--- src/rtl/bno085_report_parser_if.sv ---
// Byte stream from the BNO085 bus reader: one byte per accepted cycle, with
// a start-of-packet marker on the first SHTP header byte.
interface bno085_report_parser_if;
  logic       byte_valid;
  logic [7:0] byte_data;
  logic       frame_start;

  modport master (output byte_valid, output byte_data, output frame_start);
  modport slave  (input  byte_valid, input  byte_data, input  frame_start);
endinterface

--- src/rtl/bno085_report_parser.sv ---
// SHTP report parser: turns the BNO085 byte stream into atomic rotation-vector
// and calibrated-gyro samples with one-cycle valid pulses.
module bno085_report_parser #(
  parameter logic [7:0] CHANNEL = 8'd3,
  parameter logic [7:0] ROT_ID  = 8'h05,
  parameter logic [7:0] GYRO_ID = 8'h02,
  parameter logic [7:0] TS_ID   = 8'hFB
) (
  input  logic                    clk,
  input  logic                    rst,
  bno085_report_parser_if.slave   bus,
  output logic                    quat_valid,
  output logic signed [15:0]      quat_w,
  output logic signed [15:0]      quat_x,
  output logic signed [15:0]      quat_y,
  output logic signed [15:0]      quat_z,
  output logic                    gyro_valid,
  output logic signed [15:0]      gyro_x,
  output logic signed [15:0]      gyro_y,
  output logic signed [15:0]      gyro_z,
  output logic [7:0]              drop_count
);

  typedef enum logic [2:0] {IDLE, HDR, REPORT_ID, BODY, SKIP} state_t;
  typedef enum logic [1:0] {K_ROT, K_GYRO, K_TS} kind_t;

  state_t             state_q, state_d;
  kind_t              kind_q, kind_d;
  logic [3:0]         cnt_q, cnt_d;
  logic [3:0]         last_q, last_d;
  logic [14:0]        rem_q, rem_d;
  logic [7:0]         len_lo_q, len_lo_d;
  logic [6:0]         len_hi_q, len_hi_d;
  logic [7:0]         chan_q, chan_d;
  logic signed [15:0] sx_q, sx_d, sy_q, sy_d, sz_q, sz_d, sw_q, sw_d;
  logic               quat_valid_q, quat_valid_d, gyro_valid_q, gyro_valid_d;
  logic signed [15:0] quat_w_q, quat_w_d, quat_x_q, quat_x_d;
  logic signed [15:0] quat_y_q, quat_y_d, quat_z_q, quat_z_d;
  logic signed [15:0] gyro_x_q, gyro_x_d, gyro_y_q, gyro_y_d, gyro_z_q, gyro_z_d;
  logic [7:0]         drop_q, drop_d;
  logic [14:0]        pkt_len;
  logic [7:0]         b;

  function automatic logic [7:0] sat_inc(input logic [7:0] v);
    return (v == 8'hFF) ? v : v + 8'd1;
  endfunction

  // Continuation bit is already stripped when the high length byte is stored.
  assign pkt_len = {len_hi_q, len_lo_q};
  assign b       = bus.byte_data;

  always_comb begin
    state_d      = state_q;
    kind_d       = kind_q;
    cnt_d        = cnt_q;
    last_d       = last_q;
    rem_d        = rem_q;
    len_lo_d     = len_lo_q;
    len_hi_d     = len_hi_q;
    chan_d       = chan_q;
    sx_d         = sx_q;
    sy_d         = sy_q;
    sz_d         = sz_q;
    sw_d         = sw_q;
    quat_valid_d = 1'b0;
    gyro_valid_d = 1'b0;
    quat_w_d     = quat_w_q;
    quat_x_d     = quat_x_q;
    quat_y_d     = quat_y_q;
    quat_z_d     = quat_z_q;
    gyro_x_d     = gyro_x_q;
    gyro_y_d     = gyro_y_q;
    gyro_z_d     = gyro_z_q;
    drop_d       = drop_q;

    if (bus.byte_valid) begin
      if (bus.frame_start) begin
        // A new packet abandons any report still being collected.
        if (state_q == BODY && kind_q != K_TS) drop_d = sat_inc(drop_q);
        len_lo_d = b;
        cnt_d    = 4'd1;
        state_d  = HDR;
      end else begin
        case (state_q)
          HDR: begin
            case (cnt_q)
              4'd1: begin
                len_hi_d = b[6:0];
                cnt_d    = 4'd2;
              end
              4'd2: begin
                chan_d = b;
                cnt_d  = 4'd3;
              end
              default: begin
                cnt_d = 4'd0;
                rem_d = pkt_len - 15'd4;
                if (pkt_len < 15'd5)        state_d = IDLE;
                else if (chan_q != CHANNEL) state_d = SKIP;
                else                        state_d = REPORT_ID;
              end
            endcase
          end
          REPORT_ID: begin
            rem_d = rem_q - 15'd1;
            cnt_d = 4'd1;
            if (b == ROT_ID || b == GYRO_ID || b == TS_ID) begin
              if (b == ROT_ID) begin
                kind_d = K_ROT;
                last_d = 4'd13;
              end else if (b == GYRO_ID) begin
                kind_d = K_GYRO;
                last_d = 4'd9;
              end else begin
                kind_d = K_TS;
                last_d = 4'd4;
              end
              if (rem_q == 15'd1) begin
                if (b != TS_ID) drop_d = sat_inc(drop_q);
                state_d = IDLE;
              end else begin
                state_d = BODY;
              end
            end else begin
              drop_d  = sat_inc(drop_q);
              state_d = (rem_q == 15'd1) ? IDLE : SKIP;
            end
          end
          BODY: begin
            rem_d = rem_q - 15'd1;
            cnt_d = cnt_q + 4'd1;
            case (cnt_q)
              4'd4:    sx_d[7:0]  = b;
              4'd5:    sx_d[15:8] = b;
              4'd6:    sy_d[7:0]  = b;
              4'd7:    sy_d[15:8] = b;
              4'd8:    sz_d[7:0]  = b;
              4'd9:    sz_d[15:8] = b;
              4'd10:   sw_d[7:0]  = b;
              4'd11:   sw_d[15:8] = b;
              default: ;
            endcase
            if (cnt_q == last_q) begin
              // Commit from the next-shadow values so the final field byte lands too.
              if (kind_q == K_ROT) begin
                quat_x_d     = sx_d;
                quat_y_d     = sy_d;
                quat_z_d     = sz_d;
                quat_w_d     = sw_d;
                quat_valid_d = 1'b1;
              end else if (kind_q == K_GYRO) begin
                gyro_x_d     = sx_d;
                gyro_y_d     = sy_d;
                gyro_z_d     = sz_d;
                gyro_valid_d = 1'b1;
              end
              state_d = (rem_q == 15'd1) ? IDLE : REPORT_ID;
            end else if (rem_q == 15'd1) begin
              if (kind_q != K_TS) drop_d = sat_inc(drop_q);
              state_d = IDLE;
            end
          end
          SKIP: begin
            rem_d = rem_q - 15'd1;
            if (rem_q == 15'd1) state_d = IDLE;
          end
          default: ;
        endcase
      end
    end
  end

  always_ff @(posedge clk or posedge rst) begin
    if (rst) begin
      state_q      <= IDLE;
      kind_q       <= K_ROT;
      cnt_q        <= '0;
      last_q       <= '0;
      rem_q        <= '0;
      len_lo_q     <= '0;
      len_hi_q     <= '0;
      chan_q       <= '0;
      sx_q         <= '0;
      sy_q         <= '0;
      sz_q         <= '0;
      sw_q         <= '0;
      quat_valid_q <= 1'b0;
      gyro_valid_q <= 1'b0;
      quat_w_q     <= '0;
      quat_x_q     <= '0;
      quat_y_q     <= '0;
      quat_z_q     <= '0;
      gyro_x_q     <= '0;
      gyro_y_q     <= '0;
      gyro_z_q     <= '0;
      drop_q       <= '0;
    end else begin
      state_q      <= state_d;
      kind_q       <= kind_d;
      cnt_q        <= cnt_d;
      last_q       <= last_d;
      rem_q        <= rem_d;
      len_lo_q     <= len_lo_d;
      len_hi_q     <= len_hi_d;
      chan_q       <= chan_d;
      sx_q         <= sx_d;
      sy_q         <= sy_d;
      sz_q         <= sz_d;
      sw_q         <= sw_d;
      quat_valid_q <= quat_valid_d;
      gyro_valid_q <= gyro_valid_d;
      quat_w_q     <= quat_w_d;
      quat_x_q     <= quat_x_d;
      quat_y_q     <= quat_y_d;
      quat_z_q     <= quat_z_d;
      gyro_x_q     <= gyro_x_d;
      gyro_y_q     <= gyro_y_d;
      gyro_z_q     <= gyro_z_d;
      drop_q       <= drop_d;
    end
  end

  assign quat_valid = quat_valid_q;
  assign quat_w     = quat_w_q;
  assign quat_x     = quat_x_q;
  assign quat_y     = quat_y_q;
  assign quat_z     = quat_z_q;
  assign gyro_valid = gyro_valid_q;
  assign gyro_x     = gyro_x_q;
  assign gyro_y     = gyro_y_q;
  assign gyro_z     = gyro_z_q;
  assign drop_count = drop_q;

endmodule
--- src/flat_wrapper.sv ---
// flat-port wrapper written by rule: the top's interface ports become plain ports
module bno085_report_parser_flat 
#(
  parameter logic [7:0] CHANNEL = 8'd3,
  parameter logic [7:0] ROT_ID  = 8'h05,
  parameter logic [7:0] GYRO_ID = 8'h02,
  parameter logic [7:0] TS_ID   = 8'hFB
)
  (clk, rst, quat_valid, quat_w, quat_x, quat_y, quat_z, gyro_valid, gyro_x, gyro_y, gyro_z, drop_count, bus_byte_valid, bus_byte_data, bus_frame_start);
  bno085_report_parser_if bus_i ();
  input  logic clk;
  input  logic rst;
  output logic quat_valid;
  output logic signed [15:0] quat_w;
  output logic signed [15:0] quat_x;
  output logic signed [15:0] quat_y;
  output logic signed [15:0] quat_z;
  output logic gyro_valid;
  output logic signed [15:0] gyro_x;
  output logic signed [15:0] gyro_y;
  output logic signed [15:0] gyro_z;
  output logic [7:0] drop_count;
  input wire logic [$bits(bus_i.byte_valid)-1:0] bus_byte_valid;
  input wire logic [$bits(bus_i.byte_data)-1:0] bus_byte_data;
  input wire logic [$bits(bus_i.frame_start)-1:0] bus_frame_start;
  assign bus_i.byte_valid = bus_byte_valid;
  assign bus_i.byte_data = bus_byte_data;
  assign bus_i.frame_start = bus_frame_start;
  bno085_report_parser #(.CHANNEL(CHANNEL), .ROT_ID(ROT_ID), .GYRO_ID(GYRO_ID), .TS_ID(TS_ID)) u_core (.clk(clk), .rst(rst), .bus(bus_i), .quat_valid(quat_valid), .quat_w(quat_w), .quat_x(quat_x), .quat_y(quat_y), .quat_z(quat_z), .gyro_valid(gyro_valid), .gyro_x(gyro_x), .gyro_y(gyro_y), .gyro_z(gyro_z), .drop_count(drop_count));
endmodule
--- config.mk ---
export PLATFORM = ihp-sg13g2
export DESIGN_NAME = bno085_report_parser_flat
export DESIGN_NICKNAME = d
export VERILOG_FILES = /design/src/rtl/bno085_report_parser_if.sv /design/src/rtl/bno085_report_parser.sv /design/src/flat_wrapper.sv
export SDC_FILE = /design/constraint.sdc
export NUM_CORES = 1
export LEC_CHECK = 0
export BUFFER_PORTS_ARGS = -buffer_cell sg13g2_buf_2
export CORE_MARGIN = 22
export CORE_UTILIZATION = 45
export DETAILED_ROUTE_END_ITERATION = 7
export PLACE_DENSITY = 0.76
export SLEW_MARGIN = 20
export SYNTH_ARGS = -nofsm -noshare
export SYNTH_HDL_FRONTEND = slang
export SYNTH_SLANG_ARGS = --single-unit
--- constraint.sdc ---
create_clock -name clk -period 10.6 [get_ports clk]
set_input_delay 1.59 -clock clk [delete_from_list [all_inputs] [get_ports clk]]
set_output_delay 1.59 -clock clk [all_outputs]
set_load 0.05 [all_outputs]
After elaboration in Yosys (flattened, before gate mapping) --
Index checks and enable logic that the tools add are counted.
Operators by class: add/sub/neg operators 4, magnitude comparators 1, equal/unequal tests 32, mux-type cells 49, bitwise logic cells 2, reduce and logical (&&, ||, !) cells 21
Operators with widths (number):
- 2-to-1 mux 8 bit | 17
- one-hot mux 15 bit (2 select lines) | 1
- 2-to-1 mux 3 bit | 8
- == test 4 x 3 -> 1 bit (second input constant) | 4
- == test 4 bit (second input constant) | 4
- == test 8 bit (second input constant) | 2
- one-hot mux 8 bit (2 select lines) | 1
- AND reduction 4 bit | 4
- == test 15 x 1 -> 1 bit (second input constant) | 1
- < comparator 15 x 3 -> 1 bit (second input constant) | 1
- 2-to-1 mux 15 bit | 1
- subtractor 15 x 1 -> 15 bit (second input constant) | 1
- subtractor 15 x 3 -> 15 bit (second input constant) | 1
- 2-to-1 mux 4 bit | 3
- != test 3 bit (second input constant) | 4
- one-hot mux 3 bit (4 select lines) | 1
- one-hot mux 4 bit (3 select lines) | 1
- 2-to-1 mux 1 bit | 11
- adder 8 x 1 -> 8 bit (second input constant) | 1
- == test 8 x 2 -> 1 bit (second input constant) | 1
- == test 8 x 3 -> 1 bit (second input constant) | 1
- 2-to-1 mux 2 bit | 4
- != test 4 bit (second input constant) | 2
- != test 8 x 2 -> 1 bit (second input constant) | 1
- other kinds (27) | 33
Word-level totals: register bits after elaboration 237, input bits 12, output and inout port bits 122, word-level logic and storage cells 131

Longest topological paths before layout --
Gate-level depths: netlist of the first run.
depth in word-level cells 7, depth in mapped cells 10

Least setup slack after synthesis of the first run --
Ideal clock, no wire load.
path kind input-to-reg, from input port bus_byte_valid, to register u_core.gyro_y_q[10] (netlist: u_core.gyro_y[10]), library setup time 128 ps, data arrival time 2579 ps, data required time 10472 ps, slack 7893 ps, cell stages on the path 9, path buffers 5, path through buf_2 -> nor2b_1 -> nand3_1 -> buf_4 -> or4_1 -> buf_4 -> buf_4 -> buf_4 -> o21ai_1
Between the ends: longest elaborated chain between the ends 1
RTL lines:
- start, declared | RTL line flat_wrapper.sv:23 | input wire logic [$bits(bus_i.byte_valid)-1:0] bus_byte_valid;
- AND reduction 6 bit (no source line)
- end signal, assigned | RTL line bno085_report_parser.sv:217 | gyro_y_q <= gyro_y_d;
- end, declared | RTL line bno085_report_parser.sv:39 | logic signed [15:0] gyro_x_q, gyro_x_d, gyro_y_q, gyro_y_d, gyro_z_q, gyro_z_d;
No other way between the ends. A chain may end at the register's enable or synchronous reset.

Worst setup path after layout of the first run --
from input port bus_byte_valid, to register u_core.gyro_x_q[3] (netlist: u_core.gyro_x[3])
Between the ends: longest elaborated chain between the ends 1
RTL lines:
- AND reduction 6 bit (no source line)
- end signal, assigned | RTL line bno085_report_parser.sv:216 | gyro_x_q <= gyro_x_d;
- end, declared | RTL line bno085_report_parser.sv:39
No other way between the ends.

==> results of run 1 <==
## cell usage in the layout (no fill, tap or decap), drive strengths merged, types with 13 or more instances in the layout
master and instances:
buf 290, dfrbpq 235, o21ai 154, nand2 150, mux2 92, a21oi 91, and2 76, nor2 44
nor4 19, nor3 18, nand3 15, xor2 13
## power by group
group	switching (mW)	internal [mW]
Clock	0.259	0.514
Combinational	0.118	0.0746
Sequential	0.0415	1.29
## per-layer routing
metal   vias up  global-route usage  routed length, µm
Metal5        -                   0                 37
Metal2     3838               0.194              19500
Metal1     4207                   -                  -
Metal3      161               0.129              18000
Metal4        6             0.00163               1100
## per-stage QoR
step | setup slack [ps] | util | instance area, µm²
2_1_floorplan | 4830 | - | 19700
3_3_place_gp | 6960 | 0.482 | 20900
3_5_place_dp | 6890 | 0.482 | 20900
4_1_cts | 7200 | 0.521 | 22600
5_1_grt | 6970 | 0.521 | 22600
6_report | 7170 | 0.521 | 22600
## tightest hold or removal path, delay by kind of cell (launching register included)
kind	cells	cell delay (ps)
flip-flops	1	170
AND/OR/NAND/NOR	1	40
AO/OA/AOI/OAI	1	40
## state kept, by name (all words and copies together) (netlist names)
name               flops
u_core.quat_z         16
u_core.rem_q          15
u_core.gyro_x         16
u_core.kind_q          2
u_core.drop_count      8
u_core.quat_x         16
u_core.state_q         3
u_core.chan_q          8
u_core.gyro_valid      1
u_core.last_q          2
u_core.sz_q           16
u_core.sx_q           16
u_core.gyro_y         16
u_core.sw_q           16
u_core.cnt_q           4
u_core.gyro_z         16
u_core.len_lo_q        8
u_core.len_hi_q        7
u_core.quat_y         16
u_core.quat_valid      1
u_core.sy_q           16
u_core.quat_w         16
## logic make-up after synthesis
kind of cell	Yosys count	share of synthesized area
compound gates	257	0.120
xor+xnor	16	0.0118
buf+inv	105	0.0465
flops	235	0.584
mux	92	0.0846
simple gates	358	0.153
## worst max path at each step
stage	startpoint	endpoint	slack (ps)
floorplan	rst	u_core.chan_q[0]$_DFFE_PP0P_	4830
global placement	bus_byte_valid	u_core.gyro_x[0]$_DFFE_PP0P_	6960
detailed placement	bus_byte_valid	u_core.gyro_x[3]$_DFFE_PP0P_	6890
CTS	bus_byte_valid	u_core.gyro_x[3]$_DFFE_PP0P_	7200
global route	bus_byte_valid	u_core.gyro_x[3]$_DFFE_PP0P_	6970
finish	bus_byte_valid	u_core.gyro_x[3]$_DFFE_PP0P_	7170
## area by class of cell
class	instances	area, µm²	area share
timing repair buffer	248	2040	0.0903
clock buffer	42	1710	0.0756
inverter	11	59.9	0.00265
sequential	235	11500	0.509
multi-input combinational	723	7290	0.322
==> results.md, run 1 <==
- Post-route DRC: 0
- Worst Hold Path EP: u_core.quat_x[15]$_DFFE_PP0P_
- Top-count cell post-synth: dfrbpq_1
- Max-fanout violation count: 0
- Leading post-synthesis cells by cell area: dfrbpq_1 (58%), mux2_1 (8.5%), o21ai_1 (7.1%), nand2_1 (5.5%), a21oi_1 (4.1%)
- GRT overflow: 0
- Vias in the first global route: 8535
- Critical path's largest stage delay: 300 ps
- Iteration-0 DRC Markers: 388
- Area grow syn2layout: 14.7%
- Clock Pin Slew Worst Setup and Hold Paths: 20 ps
- CP required: 10750 ps
- Min Hold Slack: 281 ps
- Worst-path cell chain: buf_2, nor2b_1, nand3_1, or4_1, buf_1, buf_1, buf_1, buf_1, buf_1, buf_1, buf_1, o21ai_1
- Worst-Margin Slew: 623 ps
- Mapped Area: 0.0197 mm²
- Placed Cells: 1217
- Final Slew Violations: 0
- Outcome: completed
- Share of layout cells above drive strength 1: 0.145
- Most Frequent Cell on Critical Path: buf_1
- Final TNS setup: 0 ps
- Crit Path Max Fanout: 8
- Hold_sp: u_core.quat_x[15]$_DFFE_PP0P_
- Worst r2r src: u_core.state_q[2]$_DFFE_PP0P_
- CTS tree: done
- Bufs and invs on worst path: 8
- Via count: 8212
- Wire per inst: 30.7 µm
- Tot Pwr: 2.29 mW
- Die Height: 253 µm
- Crit end category: register
- Final setup violation count: 0
- Kind of critical path: input port to register
- First-pass GRT wire length: 60600 µm
- H-tree Lvls: 3
- Syn avg cell area: 18.6 µm²
- Non-Filler Instances: 1259
- Share of the synthesized area in the top cell type: 0.584
- Most instantiated cells after synthesis: dfrbpq_1 (235), o21ai_1 (154), nand2_1 (150), mux2_1 (92), a21oi_1 (90)
- Largest net degree at the start of global routing: 9
- Final cycle utilization of the critical path: 0.324
- Initial Utilization: 0.454
- Vias per cell: 6.52
- Slew headroom: 0.752
- Filler cells: 2333
- RSZ-0062 raised after global routing: false
- Worst path top cell family by delay: buffers and inverters
- DIE AREA: 0.0642 mm²
- Antenna Cells: 0
- Later-pin clock latency in the skew report: 290 ps
- Synthesized Nets: 1075
- MaxCap Viol Count: 0
- Synth Register Bits: 235
- Well tap count: 0
- Worst path arrival time: 3580 ps
- I/O pins: 134
- Critical path's slowest cell: or4_1
- DPL Wire Length: 29400 µm
- Post-DRT Antenna Nets: 0
- Synth Flop Type: dfrbpq_1
- Startpoint types: input port
- Hold Violations, Final: 0
- Die X: 253 µm
- # resized after CTS: 0
- Leading area contributor after synthesis: dfrbpq_1
- CTS sink cnt: 235
- Placer Congestion: 0.558
- Leak: 1450 nW
- Initial antenna violation count: 0
- Tmin final: 3430 ps
- Hold path cells: 2
- Clock buffer depth: 3
- Num CTS Buffers: 39
- Drt total wl: 38700 µm
- Post-CTS Setup Inserts: 0
- Setup Skew: 8.62 ps
- Worst hold path type: register to register
- Power per Cell Area: 101 mW/mm²
- Seq/Total Area, Yosys: 0.584
- Critical path depth: 12
- GRT Total Usage: 0.0793
- Nets: 1270
- Maximum VDD drop: 2510 µV
- Row count: 55
- I/O Buffers: 133
- Max Freq: 292 MHz
- Hold buffers post-CTS: 0
- R2R setup slack: 8390 ps
- YS warnings: 1
- DRT Pass-1 Iters: 5
- Root Buffer: buf_8
- Netlist cell types: 31
- Reg2reg path depth: 11
- R2r endpoint: u_core.gyro_x[3]$_DFFE_PP0P_
- Gate Count Post-Synth: 1063
- Total core area: 0.0434 mm²
Note: power is estimated with default switching activity, not from simulation.
==> run 2: changes to the inputs <==
Settings changed: PLACE_DENSITY 0.76 to 0.79.
Clock period 10.6 ns to 3 ns, I/O delays scaled along.
==> run 2 against run 1 <==
First-iteration DRC count grew 8.0%; combinational power grew to 3.6 times the previous value; design area is essentially flat; sequential share of layout area is essentially flat; largest power group unchanged.
==> results.md, run 2 (same netlist as run 1, synthesis figures left out) <==
- Outcome: completed
- Hold buffers post-CTS: 0 (unchanged)
- Worst-Margin Slew: 670 ps (+46.9 ps)
- DRT Pass-1 Iters: 4 (-1)
- H-tree Lvls: 3 (unchanged)
- Max-fanout violation count: 0 (unchanged)
- Leak: 1450 nW (about the same)
- Worst path arrival time: 1990 ps (-1590 ps)
- Most frequent cells in the layout: dfrbpq_1 (235), o21ai_1 (154), nand2_1 (150)
- Bufs and invs on worst path: 4 (-4)
- # resized after CTS: 0 (unchanged)
- Worst hold path type: register to register
- Via count: 8163 (-0.60%)
- Tot Pwr: 8.12 mW (+250%)
- Die X: 253 µm (unchanged)
- Sw Pwr: 1.49 mW (+260%)
- DPL Wire Length: 28800 µm (-1.8%)
- Final setup violation count: 0 (unchanged)
- MaxCap Viol Count: 0 (unchanged)
- GRT overflow: 0 (unchanged)
- Final cycle utilization of the critical path: 0.613
- Final TNS setup: 0 ps (unchanged)
- Post-route DRC: 0 (unchanged)
- Setup ws final: 1160 ps (-6010 ps)
- GRT Total Usage: 0.0775 (-0.00184)
- First-pass GRT wire length: 59000 µm (-2.6%)
- Largest net degree at the start of global routing: 9 (unchanged)
- Clock Power Share: 0.336 (about the same)
- Pint: 6.63 mW (+250%)
- Area grow syn2layout: 14.8% (about the same)
- Crit path capture: u_core.quat_x[13]$_DFFE_PP0P_
- RSZ-0062 raised after global routing: false
- Critical path's slowest cell: or4_1
- Metal2 WL: 18800 µm (-3.4%)
- Sw frac: 0.183 (+0.00109)
- Post-DRT Antenna Nets: 0 (unchanged)
- Most Frequent Cell on Critical Path: buf_1
- Clock Pin Slew Worst Setup and Hold Paths: 20 ps (about the same)
- Num CTS Buffers: 39 (unchanged)
- DIE AREA: 0.0642 mm² (unchanged)
- Post-CTS Setup Inserts: 0 (unchanged)
- Crit end category: register
- Clock buffer depth: 3 (unchanged)
- Tmin final: 1840 ps
- Slew headroom: 0.733 (-0.0187)
- Max Freq: 543 MHz
- Total core area: 0.0434 mm² (unchanged)
- CP required: 3150 ps (-7600 ps)
- Worst path top cell family by delay: simple AND/OR/NAND/NOR gates
- Antenna Cells: 0 (unchanged)
- Row count: 55 (unchanged)
- Vias per cell: 6.48 (-0.68%)
- Drt total wl: 38000 µm (-1.7%)
- Reg2reg path depth: 7 (-4)
- I/O pins: 134 (unchanged)
- Crit Path Max Fanout: 8 (unchanged)
- Wire per inst: 30.2 µm (-1.8%)
- Initial antenna violation count: 0 (unchanged)
- Uppermost layer routed: Metal4
- Setup Skew: 9.98 ps (+1.36 ps)
- R2r endpoint: u_core.quat_x[13]$_DFFE_PP0P_
- Initial Utilization: 0.454 (unchanged)
- Post-layout util: 0.521 (about the same)
- CTS tree: done
- Final Slew Violations: 0 (unchanged)
- Comb pwr share: 0.085 (about the same)
- Metal3 wire length: 18300 µm (+1.7%)
- Worst-path cell chain: buf_2, nor2b_1, nand3_1, or4_1, buf_1, buf_1, buf_1, o21ai_1
- Die Height: 253 µm (unchanged)
- Setup crit start: bus_byte_valid
- Power per Cell Area: 359 mW/mm² (+250%)
- Vias in the first global route: 8475 (-0.70%)
- Maximum VDD drop: 4030 µV (+61%)
- Reg power frac: 0.579 (about the same)
- Non-Filler Instances: 1260 (+0.079%)
- Worst r2r src: u_core.state_q[2]$_DFFE_PP0P_
- Well tap count: 0 (unchanged)
- Placed Cells: 1218 (+0.082%)
- Startpoint types: input port
- Hold Violations, Final: 0 (unchanged)
- Kind of critical path: input port to register
- CTS sink cnt: 235 (unchanged)
- Nets: 1271 (+0.079%)
- Critical path depth: 8 (-4)
- Commonest non-fill, non-tap cell in the layout: dfrbpq_1
- Critical path's largest stage delay: 400 ps (+100 ps)
- Later-pin clock latency in the skew report: 290 ps (about the same)
- Placer Congestion: 0.552 (-1.1%)
- Root Buffer: buf_8
- Share of layout cells above drive strength 1: 0.149 (+0.00385)
- I/O Buffers: 133 (unchanged)
- R2R setup slack: 1220 ps (-7170 ps)
- Dpl ws: 915 ps (-5980 ps)
- WL Metal4: 846 µm (-23%)
- Iteration-0 DRC Markers: 419 (+8.0%)
[run 2: power groups by stage]
| stage | registers [mW] | logic, mW | clock network, mW |
|---|---|---|---|
| 2_1_floorplan | 4.68 | 0.586 | 0 |
| 5_1_grt | 4.72 | 0.757 | 2.86 |
| 6_report | 4.70 | 0.689 | 2.73 |
| 3_3_place_gp | 4.72 | 0.657 | 0 |
| 3_5_place_dp | 4.73 | 0.671 | 0 |
| 4_1_cts | 4.70 | 0.682 | 2.75 |
[run 2: area by class of cell]
type / instances / area, µm²
inverter: 11 / 61.7
sequential: 235 / 11500
fill: 2321 / 20800
clock buffer: 42 / 1710
timing repair buffer: 249 / 2060
multi-input combinational: 723 / 7290
[run 2: through the flow]
| stage | hold WS [ps] | instance area (µm²) |
|---|---|---|
| after global routing | 290 | 22600 |
| after detailed placement | 275 | 20900 |
| after global placement | 270 | 20900 |
| final | 280 | 22600 |
| after floorplan | 263 | 19700 |
| after CTS | 283 | 22600 |
[run 2: metal layers]
metal / GRT usage / vias up
Metal3: 0.131 / 127
Metal1: - / 4216
Metal5: 0 / -
Metal4: 0.00142 / 0
Metal2: 0.182 / 3820
[run 2: worst reg2reg max path, stage delays in order, from the launching register on]
cell and delay [ps]:
dfrbpq_1 230, nor2b_2 150, nand3_1 250, or4_1 400, buf_1 180, buf_1 150, buf_1 160, o21ai_1 120
[run 2: worst min-delay path by stage]
stage	to	start	cells after the start	slack (ps)
detailed placement	u_core.quat_z[12]$_DFFE_PP0P_	u_core.quat_z[12]$_DFFE_PP0P_	2	280
global route	u_core.gyro_y[9]$_DFFE_PP0P_	u_core.gyro_y[9]$_DFFE_PP0P_	2	290
CTS	u_core.quat_z[12]$_DFFE_PP0P_	u_core.quat_z[12]$_DFFE_PP0P_	2	280
global placement	u_core.quat_y[7]$_DFFE_PP0P_	u_core.quat_y[7]$_DFFE_PP0P_	2	270
floorplan	u_core.rem_q[9]$_DFFE_PP0P_	u_core.rem_q[9]$_DFFE_PP0P_	2	260
finish	u_core.quat_w[14]$_DFFE_PP0P_	u_core.quat_w[14]$_DFFE_PP0P_	2	280
